### src/rtl/ssd1306_frame_streamer.sv
// SSD1306 128x64 sequencer: panel reset pulse, init command list, then windowed framebuffer
// streaming to an SPI master. One byte in flight at a time; each byte waits on spi_ready.
module ssd1306_frame_streamer #(
    parameter int RESET_CYCLES   = 1000,
    parameter int POWERUP_CYCLES = 1000,
    parameter int FB_ADDR_WIDTH  = 10
) (
    input  logic                     clk_in,
    input  logic                     reset_n_in,
    input  logic                     frame_req,
    output logic                     busy,
    output logic                     init_done,
    output logic                     frame_done,
    output logic [FB_ADDR_WIDTH-1:0] fb_addr,
    input  logic [7:0]               fb_data,
    output logic                     spi_transmitt,
    output logic [7:0]               spi_data,
    output logic                     spi_deactivate_cs,
    input  logic                     spi_ready,
    output logic                     oled_dc,
    output logic                     oled_res_n
);

    localparam int DLY_MAX = (RESET_CYCLES > POWERUP_CYCLES) ? RESET_CYCLES : POWERUP_CYCLES;
    localparam int DLY_W   = $clog2(DLY_MAX + 1);
    localparam logic [DLY_W-1:0]         RST_LAST  = DLY_W'(RESET_CYCLES - 1);
    localparam logic [DLY_W-1:0]         PWR_LAST  = DLY_W'(POWERUP_CYCLES - 1);
    localparam logic [4:0]               INIT_LAST = 5'd24;
    localparam logic [4:0]               WIN_LAST  = 5'd5;
    localparam logic [FB_ADDR_WIDTH-1:0] FB_LAST   = '1;

    typedef enum logic [2:0] {
        S_RST_LOW, S_PWR_WAIT, S_INIT, S_IDLE, S_WIN, S_FETCH, S_LOAD
    } state_t;

    // P_XMIT is the request cycle; P_SKIP covers the master's late drop of spi_ready.
    typedef enum logic [1:0] {P_ARM, P_XMIT, P_SKIP, P_WAIT} phase_t;

    state_t                     r_state;
    state_t                     w_state_nxt;
    phase_t                     r_phase;
    logic [DLY_W-1:0]           r_dly_cnt;
    logic [4:0]                 r_cmd_idx;
    logic [FB_ADDR_WIDTH-1:0]   r_byte_cnt;
    logic [7:0]                 r_spi_data;
    logic                       r_dcs;
    logic                       r_dc;
    logic                       r_init_done;
    logic                       r_frame_done;

    logic                       w_sending;
    logic                       w_launch;
    logic                       w_byte_done;
    logic                       w_last_byte;
    logic [7:0]                 w_tx_byte;

    function automatic logic [7:0] init_rom(input logic [4:0] idx);
        case (idx)
            5'd0:  return 8'hAE;
            5'd1:  return 8'hD5;
            5'd2:  return 8'h80;
            5'd3:  return 8'hA8;
            5'd4:  return 8'h3F;
            5'd5:  return 8'hD3;
            5'd6:  return 8'h00;
            5'd7:  return 8'h40;
            5'd8:  return 8'h8D;
            5'd9:  return 8'h14;
            5'd10: return 8'h20;
            5'd11: return 8'h00;
            5'd12: return 8'hA1;
            5'd13: return 8'hC8;
            5'd14: return 8'hDA;
            5'd15: return 8'h12;
            5'd16: return 8'h81;
            5'd17: return 8'hCF;
            5'd18: return 8'hD9;
            5'd19: return 8'hF1;
            5'd20: return 8'hDB;
            5'd21: return 8'h40;
            5'd22: return 8'hA4;
            5'd23: return 8'hA6;
            5'd24: return 8'hAF;
            default: return 8'h00;
        endcase
    endfunction

    // Full-screen window: columns 0..127, pages 0..7.
    function automatic logic [7:0] win_rom(input logic [4:0] idx);
        case (idx)
            5'd0:    return 8'h21;
            5'd1:    return 8'h00;
            5'd2:    return 8'h7F;
            5'd3:    return 8'h22;
            5'd4:    return 8'h00;
            5'd5:    return 8'h07;
            default: return 8'h00;
        endcase
    endfunction

    always_comb begin
        w_sending   = (r_state == S_INIT) || (r_state == S_WIN) || (r_state == S_LOAD);
        w_launch    = w_sending && (r_phase == P_ARM) && spi_ready;
        w_byte_done = w_sending && (r_phase == P_WAIT) && spi_ready;
        w_tx_byte   = 8'h00;
        w_last_byte = 1'b0;
        case (r_state)
            S_INIT: begin
                w_tx_byte   = init_rom(r_cmd_idx);
                w_last_byte = (r_cmd_idx == INIT_LAST);
            end
            S_WIN: begin
                w_tx_byte   = win_rom(r_cmd_idx);
                w_last_byte = (r_cmd_idx == WIN_LAST);
            end
            S_LOAD: begin
                w_tx_byte   = fb_data;
                w_last_byte = (r_byte_cnt == FB_LAST);
            end
            default: ;
        endcase
    end

    always_ff @(posedge clk_in or negedge reset_n_in) begin
        if (!reset_n_in) begin
            r_state <= S_RST_LOW;
        end else begin
            r_state <= w_state_nxt;
        end
    end

    always_comb begin
        w_state_nxt = r_state;
        case (r_state)
            S_RST_LOW:  if (r_dly_cnt == RST_LAST) w_state_nxt = S_PWR_WAIT;
            S_PWR_WAIT: if (r_dly_cnt == PWR_LAST) w_state_nxt = S_INIT;
            S_INIT:     if (w_byte_done && w_last_byte) w_state_nxt = S_IDLE;
            S_IDLE:     if (frame_req) w_state_nxt = S_WIN;
            S_WIN:      if (w_byte_done && w_last_byte) w_state_nxt = S_FETCH;
            S_FETCH:    w_state_nxt = S_LOAD;
            S_LOAD:     if (w_byte_done) w_state_nxt = w_last_byte ? S_IDLE : S_FETCH;
            default:    w_state_nxt = S_RST_LOW;
        endcase
    end

    always_comb begin
        busy              = (r_state != S_IDLE);
        oled_res_n        = (r_state != S_RST_LOW);
        spi_transmitt     = (r_phase == P_XMIT);
        spi_data          = r_spi_data;
        spi_deactivate_cs = r_dcs;
        oled_dc           = r_dc;
        init_done         = r_init_done;
        frame_done        = r_frame_done;
        fb_addr           = r_byte_cnt;
    end

    always_ff @(posedge clk_in or negedge reset_n_in) begin
        if (!reset_n_in) begin
            r_phase      <= P_ARM;
            r_dly_cnt    <= '0;
            r_cmd_idx    <= '0;
            r_byte_cnt   <= '0;
            r_spi_data   <= '0;
            r_dcs        <= 1'b0;
            r_dc         <= 1'b0;
            r_init_done  <= 1'b0;
            r_frame_done <= 1'b0;
        end else begin
            r_frame_done <= 1'b0;

            case (r_phase)
                P_ARM:   if (w_launch) r_phase <= P_XMIT;
                P_XMIT:  r_phase <= P_SKIP;
                P_SKIP:  r_phase <= P_WAIT;
                default: if (spi_ready) r_phase <= P_ARM;
            endcase

            // Byte and framing are captured together so they hold until the next request.
            if (w_launch) begin
                r_spi_data <= w_tx_byte;
                r_dcs      <= w_last_byte;
                r_dc       <= (r_state == S_LOAD);
            end

            if ((r_state == S_RST_LOW && r_dly_cnt == RST_LAST) ||
                (r_state == S_PWR_WAIT && r_dly_cnt == PWR_LAST)) begin
                r_dly_cnt <= '0;
            end else if (r_state == S_RST_LOW || r_state == S_PWR_WAIT) begin
                r_dly_cnt <= r_dly_cnt + DLY_W'(1);
            end else begin
                r_dly_cnt <= '0;
            end

            if (w_byte_done) begin
                if (r_state == S_LOAD) begin
                    r_byte_cnt <= r_byte_cnt + FB_ADDR_WIDTH'(1);
                    if (w_last_byte) r_frame_done <= 1'b1;
                end else begin
                    r_cmd_idx <= w_last_byte ? 5'd0 : r_cmd_idx + 5'd1;
                    if (r_state == S_INIT && w_last_byte) r_init_done <= 1'b1;
                end
            end
        end
    end

endmodule

### config.mk
export PLATFORM = ihp-sg13g2
export DESIGN_NAME = ssd1306_frame_streamer
export DESIGN_NICKNAME = d
export VERILOG_FILES = /design/src/rtl/ssd1306_frame_streamer.sv
export SDC_FILE = /design/constraint.sdc
export NUM_CORES = 1
export LEC_CHECK = 0
export BUFFER_PORTS_ARGS = -buffer_cell sg13g2_buf_4
export CAP_MARGIN = 25
export CORE_MARGIN = 25
export CORE_UTILIZATION = 58
export CTS_CLUSTER_SIZE = 6
export DETAILED_ROUTE_END_ITERATION = 8
export PLACE_DENSITY = 0.82
export SETUP_SLACK_MARGIN = 0.1
export SYNTH_ARGS = -nofsm -noshare
export SYNTH_HDL_FRONTEND = slang
export SYNTH_SLANG_ARGS = --single-unit
### constraint.sdc
create_clock -name clk_in -period 1.3 [get_ports clk_in]
set_input_delay 0.065 -clock clk_in [delete_from_list [all_inputs] [get_ports clk_in]]
set_output_delay 0.065 -clock clk_in [all_outputs]
set_load 0.03 [all_outputs]
==> results of run 1 <==
## timing repair
action                                  4_1_cts  5_1_grt
gates resized for setup                       1       15
endpoints found under the setup margin       12       26
pin swaps                                     2        8
setup buffers                                 4       19
## area by class of cell
cell class | count | share of cell area (%)
clock buffers | 9 | 2.379
clock inverters | 6 | 0.5948
inverters | 15 | 1.487
multi-input cells | 212 | 39.99
flip-flops and latches | 42 | 37.67
repair buffers | 94 | 17.88
## cells in the mapped netlist, types with 5 or more instances
cell type | count | area, µm²
dfrbpq_1 | 42 | 2058
a21o_1 | 8 | 101.6
nand4_1 | 9 | 97.98
buf_1 | 12 | 87.09
xnor2_1 | 13 | 188.7
nor2_1 | 28 | 203.2
xor2_1 | 11 | 159.7
inv_1 | 15 | 81.65
o21ai_1 | 25 | 226.8
nor3_1 | 9 | 81.65
a21oi_1 | 12 | 108.9
a221oi_1 | 5 | 72.58
nand3b_1 | 7 | 88.91
nor2b_1 | 5 | 45.36
nand2b_1 | 11 | 99.79
nand3_1 | 11 | 99.79
or2_1 | 5 | 45.36
nand2_1 | 19 | 137.9
a22oi_1 | 10 | 108.5
and2_1 | 10 | 90.72
## per-stage QoR
step                      instances  hold WS [ns]  cell area [µm²]  power, mW
after floorplan                 290        0.1479             4507      3.334
after global placement          340        0.2506             5077      3.780
after detailed placement        340        0.2530             5077      3.812
after CTS                       359       0.01406             5280      4.383
after global routing            378      0.008310             5490      4.704
final                           378       0.02630             5490      4.455
## cell usage in the layout, fill, tap and decap left out, types with 3 or more instances in the layout
cell,count
buf_4,48
buf_1,46
dfrbpq_1,36
nor2_1,27
o21ai_1,25
inv_1,21
nand2_1,19
xnor2_1,13
nand3_1,11
xor2_1,11
nand2b_1,11
a21oi_1,11
and2_1,10
a22oi_1,10
nand4_1,9
buf_2,9
a21o_1,8
nand3b_1,7
nor3_1,6
dfrbpq_2,6
or2_1,5
nor2b_1,5
a221oi_1,5
and3_1,4
mux2_1,4
nor4_1,3
nor3_2,3
## cells by family (layout without fill, tap and decap cells)
group | Yosys count | in the layout
AO/OA/AOI/OAI | 60 | 60
XOR/XNOR | 24 | 24
buffers and inverters | 36 | 124
flip-flops | 42 | 42
multiplexers | 4 | 4
AND/OR/NAND/NOR | 124 | 124
## flip-flops by register name, indices dropped and copies added, names as in the netlist
signal             cells
fb_addr               10
frame_done             1
init_done              1
oled_dc                1
r_cmd_idx              5
r_dly_cnt             10
r_phase                2
r_state                3
spi_data               8
spi_deactivate_cs      1
## critical path, cell delays in order (launching register included)
cell and delay (ns):
dfrbpq_1 0.23, nor2b_1 0.20, nand4_1 0.18, buf_4 0.13
nand3_1 0.08, buf_2 0.12, nor3_2 0.03, nand2b_1 0.08
## worst paths after layout
check | to | slack, ns | cells past startpoint
max in group asynchronous | spi_data[2]$_DFFE_PN0P_ | 0.82 | 3
max | r_cmd_idx[2]$_DFFE_PN0P_ | 0.14 | 7
min in group asynchronous | spi_data[6]$_DFFE_PN0P_ | 0.05 | 1
min | r_phase[0]$_DFFE_PN0P_ | 0.03 | 2
max reg2reg | r_cmd_idx[2]$_DFFE_PN0P_ | 0.14 | 7
min reg2reg | fb_addr[3]$_DFFE_PN0P_ | 0.30 | 1
## power by group
| part | internal (mW) | total, mW | switching [mW] |
|---|---|---|---|
| logic | 0.680 | 1.57 | 0.894 |
| clock network | 0.268 | 0.565 | 0.297 |
| registers | 2.14 | 2.32 | 0.177 |
| total | 3.09 | 4.46 | 1.37 |
## metal layers
metal / global-route usage (%) / vias to the layer above / wire, µm
Metal1: - / 1203 / -
Metal2: 15.66 / 1052 / 4672
Metal4: 0 / 0 / 235
Metal3: 9.539 / 58 / 3884
Metal5: 0 / - / 0
==> reports/results.ini, run 1 <==
[yosys]
ys.flop_type = dfrbpq_1
synth_compound_area_share_pct = 13.72
synth_comb_area_leader = simple AND/OR/NAND/NOR gates
ys_seq_area_share_pct = 45.66
syn_inst = 290
yosys.area_share.simple_pct = 24.72
synthXorXnorAreaFrac_pct = 7.730
synth-seq-cells = 42
synth_warnings = 1
yosys-mux-area-fraction_pct = 1.610
avgSynthCellArea_um2 = 15.54
synth_nets = 302
synth_area_um2 = 4507
ys_types = 28

[placement]
post-place-ws_ns = 0.01378
io_buffers = 36
dp.final_hpwl_um = 6530
place.gp.congestion = 0.4879

[final_layout]
n_antenna_cell = 0
fill_cells = 334
drive_above_1_share_pct = 18.25
area_growth_pct = 21.82
seqCellArea_um2 = 2068
multiInputGateArea_um2 = 2195
postLayoutCoreUtil_pct = 75.57
nets = 386

[worst_setup_path]
startpoint = r_cmd_idx[2]$_DFFE_PN0P_
critPathCaptureType = flip-flop
cp_max_fo = 6
startpoint_type = flip-flop
path_class = flip-flop to flip-flop
cp.required_ns = 1.41
arrival_ns = 1.27
r2r_start = r_cmd_idx[2]$_DFFE_PN0P_

[detailed_routing]
vias = 2313
drc = 0
wire_per_inst_um = 23.26
first_pass_iters = 4
viasPerCell = 6.119
ant_nets = 0
drt-initial-drc-count = 147
drt_wl_total_um = 8792

[global_route]
antenna_found_initial = 0
grt_pass1_wl_um = 13700
grt_overflow = 0
grt_pass1_vias = 2253
grt_max_degree = 9
grt_usage_pct = 6.131

[power]
power.density_nw_per_um2 = 811.5
ir_worst_vdd_uv = 8518
leakagePower_nw = 143.7

[clocking]
cts_tree = done
clock_path_buffers = 2
path_clk_slew_ns = 0.05
cts_root_buf = buf_4
htree_levels = 3
cts_buffers = 9
clock_sinks = 42
cts_hold_buf = 0
clock_latency_ns = 0.22

[die]
core_um2 = 7265
num_rows = 22
die_h_um = 138.2
dieArea_um2 = 19090
io_pins = 37
die_width_um = 138.2
start_util_pct = 62.04
tap_cells = 0

[job]
drv_cap = 0

[sta]
slew_viol_final = 0
finalWorstSetupSlack_ns = 0.1383
fin_crit_ns = 1.162
hold_viol = 0
skew_ns = 0.008355
max-slew-margin-rel_pct = 89.73
rsz0062_at_grt = false
finalSetupTns_ns = 0
drv_fanout = 0
finalSetupViolCount = 0
max_freq_ghz = 0.8608
worst_slew_pin_slew_ns = 0.2574
finalCritPeriodShare_pct = 89.36

[worst_hold_path]
min_from = spi_ready
hold_class = input port to flip-flop

[outcome]
status = finished, final reports clean

Note: power is estimated with default switching activity, not from simulation.
==> inputs of run 2 (changes only) <==
Settings changed: ABC_AREA set to 1, CORE_UTILIZATION 58 to 57, PLACE_DENSITY 0.82 to 0.81.
==> reports/results.ini, run 2 <==
[outcome]
status = finished, final reports clean

[sta]
worst_slew_pin_slew_ns = 0.2333
hold_viol = 0
max-slew-margin-rel_pct = 90.70
fin_crit_ns = 1.213
rsz0062_at_grt = true
finalSetupTns_ns = 0
slew_viol_final = 0
finalCritPeriodShare_pct = 93.27
skew_ns = 0.003637
drv_fanout = 0
finalSetupViolCount = 0
max_freq_ghz = 0.8247

[placement]
place.gp.congestion = 0.4814
dp_cells = 370
io_buffers = 36
dp.final_hpwl_um = 6710

[worst_setup_path]
path_class = flip-flop to flip-flop
cp_max_fo = 4
critPathCaptureType = flip-flop
startpoint_type = flip-flop
path_common_cell = nand2_2
slowest_delay_ns = 0.22
cp.required_ns = 1.41
path_cells = inv_4 -> nor2_2 -> nand2_2 -> buf_1 -> nor2b_1 -> nand2_2 -> nand3_1 -> nand2_1 -> nand2_2 -> nand2_2 -> nand2_1 -> nand2_1
arrival_ns = 1.32
critPathSlowestCell = dfrbpq_2

[die]
tap_cells = 0
dieArea_um2 = 18810
io_pins = 37
die_width_um = 137.2
start_util_pct = 60.28
num_rows = 22
core_um2 = 7185
die_h_um = 137.2

[final_layout]
fill_cells = 330
multiInputGateArea_um2 = 2058
seqCellArea_um2 = 2068
n_antenna_cell = 0
final_cell_mix = inv_1 (47), buf_4 (46), buf_1 (43)
nets = 414
drive_above_1_share_pct = 20.94
area_growth_pct = 25.22
finalNonFillerCells = 406
final_common_cell = inv_1

[yosys]
synth_top_area_cell = dfrbpq_1
synth_area_um2 = 4331
synth_nets = 326
synth_top_area_share_pct = 47.51
syn_inst = 314
avgSynthCellArea_um2 = 13.79
post-synth-top-count-cell = nor2_1
ys_top_cells_by_area = dfrbpq_1 (48%), nor2_1 (8.2%), nand2_1 (7.9%), inv_1 (5.4%), nand3_1 (4.8%)
ys.flop_type = dfrbpq_1
synth-seq-cells = 42
ys_seq_area_share_pct = 47.51
ys_types = 26
synth_warnings = 1
synth_commonest_cells = nor2_1 (49), nand2_1 (47), inv_1 (43), dfrbpq_1 (42), nand3_1 (23)

[worst_hold_path]
hold_class = input port to flip-flop

[power]
leakagePower_nw = 140.8
power.density_nw_per_um2 = 448.8
ir_worst_vdd_uv = 3132

[detailed_routing]
viasPerCell = 5.869
wl_metal4_um = 536
wire_per_inst_um = 21.96
ant_nets = 0
drt_wl_total_um = 8914
vias = 2383
wl_metal2_um = 4445
dr_wl_metal3_um = 3830
drc = 0
first_pass_iters = 4
drt-initial-drc-count = 181

[clocking]
clock_path_buffers = 2
cts_root_buf = buf_4
path_clk_slew_ns = 0.05
cts_buffers = 9
htree_levels = 3
clock_sinks = 42
clock_latency_ns = 0.22
cts_tree = done

[global_route]
antenna_found_initial = 0
grt_overflow = 0
grt_pass1_vias = 2312
grt_pass1_wl_um = 13810
grt_max_degree = 9
grt_usage_pct = 6.234

[job]
drv_cap = 0

[run 2: cell count changes in the layout (fill, tap and decap cells not counted), moves of 7 or more]
| cell | previous run | this run |
|---|---|---|
| xor2_1 | 11 | 3 |
| nor3_1 | 6 | 16 |
| nand2_1 | 19 | 41 |
| nor2_1 | 27 | 42 |
| nand2_2 | 0 | 9 |
| o21ai_1 | 25 | 13 |
| and2_1 | 10 | 2 |
| inv_1 | 21 | 47 |
| nor2_2 | 1 | 8 |
| nand2b_1 | 11 | 2 |
| nand3_1 | 11 | 23 |
[run 2: kinds of logic after synthesis]
group / count (synthesis) / share of synthesized area, %
AOI/OAI and AO/OA: 40 / 8.919
and+or+nand+nor: 172 / 33.18
DFF: 42 / 47.51
buffers and inverters: 50 / 7.038
xor gates and xnor gates: 10 / 3.352
[run 2: final timing paths]
path                       depth (start not counted)  slack, ns                        to              startpoint
hold / removal                                     3       0.04    r_phase[0]$_DFFE_PN0P_               spi_ready
max in group asynchronous                          3       0.82    fb_addr[3]$_DFFE_PN0P_              reset_n_in
min in group asynchronous                          1       0.05  r_cmd_idx[0]$_DFFE_PN0P_              reset_n_in
hold reg to reg                                    1       0.29    r_phase[0]$_DFFE_PN0P_  r_phase[0]$_DFFE_PN0P_
setup reg to reg                                  12       0.09    r_state[1]$_DFFE_PN0P_  r_state[1]$_DFFE_PN0P_
setup / recovery                                  12       0.09    r_state[1]$_DFFE_PN0P_  r_state[1]$_DFFE_PN0P_
[run 2: area by class of cell]
class                   count  area share [%]
clock inverters             6          0.6022
clock buffers               9           2.409
flip-flops and latches     42           38.14
multi-input cells         222           37.94
inverters                  43           4.450
repair buffers             84           16.46
[run 2: power breakdown]
part	internal [mW]	total (mW)	switching [mW]
combinational	0.0584	0.116	0.0573
sequential	1.74	1.75	0.0155
clock	0.268	0.565	0.297
total	2.06	2.43	0.369
[run 2: metrics by stage]
stage	total power [mW]	hold WS [ns]	area [µm²]	setup WS, ns	utilization [%]
detailed placement	1.874	0.2315	4979	0.03055	69.29
CTS	2.432	0.02170	5195	0.08789	72.30
finish	2.434	0.03905	5423	0.08748	75.48
global placement	1.870	0.2297	4979	0.07161	69.29
floorplan	1.807	0.1411	4331	0.1131	-
global route	2.512	0.009666	5423	0.008638	75.48
[run 2: what timing repair did]
item | in CTS | in global routing
hold endpoints to repair | 1 | 0
endpoints found under the setup margin | 13 | 22
setup buffers | 3 | 17
hold buffers | 1 | 0
pin swaps | 2 | 10
resized for setup | 4 | 28
[run 2: worst max-delay path: cells and delay by family, from the launching register on]
kind                   cells  cell delay [ns]
and+or+nand+nor           10             0.73
DFF                        1             0.22
buffers and inverters      2             0.13
[run 2: metal layers]
metal   track usage (%)  share of wire (%)
Metal2            15.63                 50
Metal3            9.859                 43
Metal4          0.09443                6.0
Metal5                0                1.1
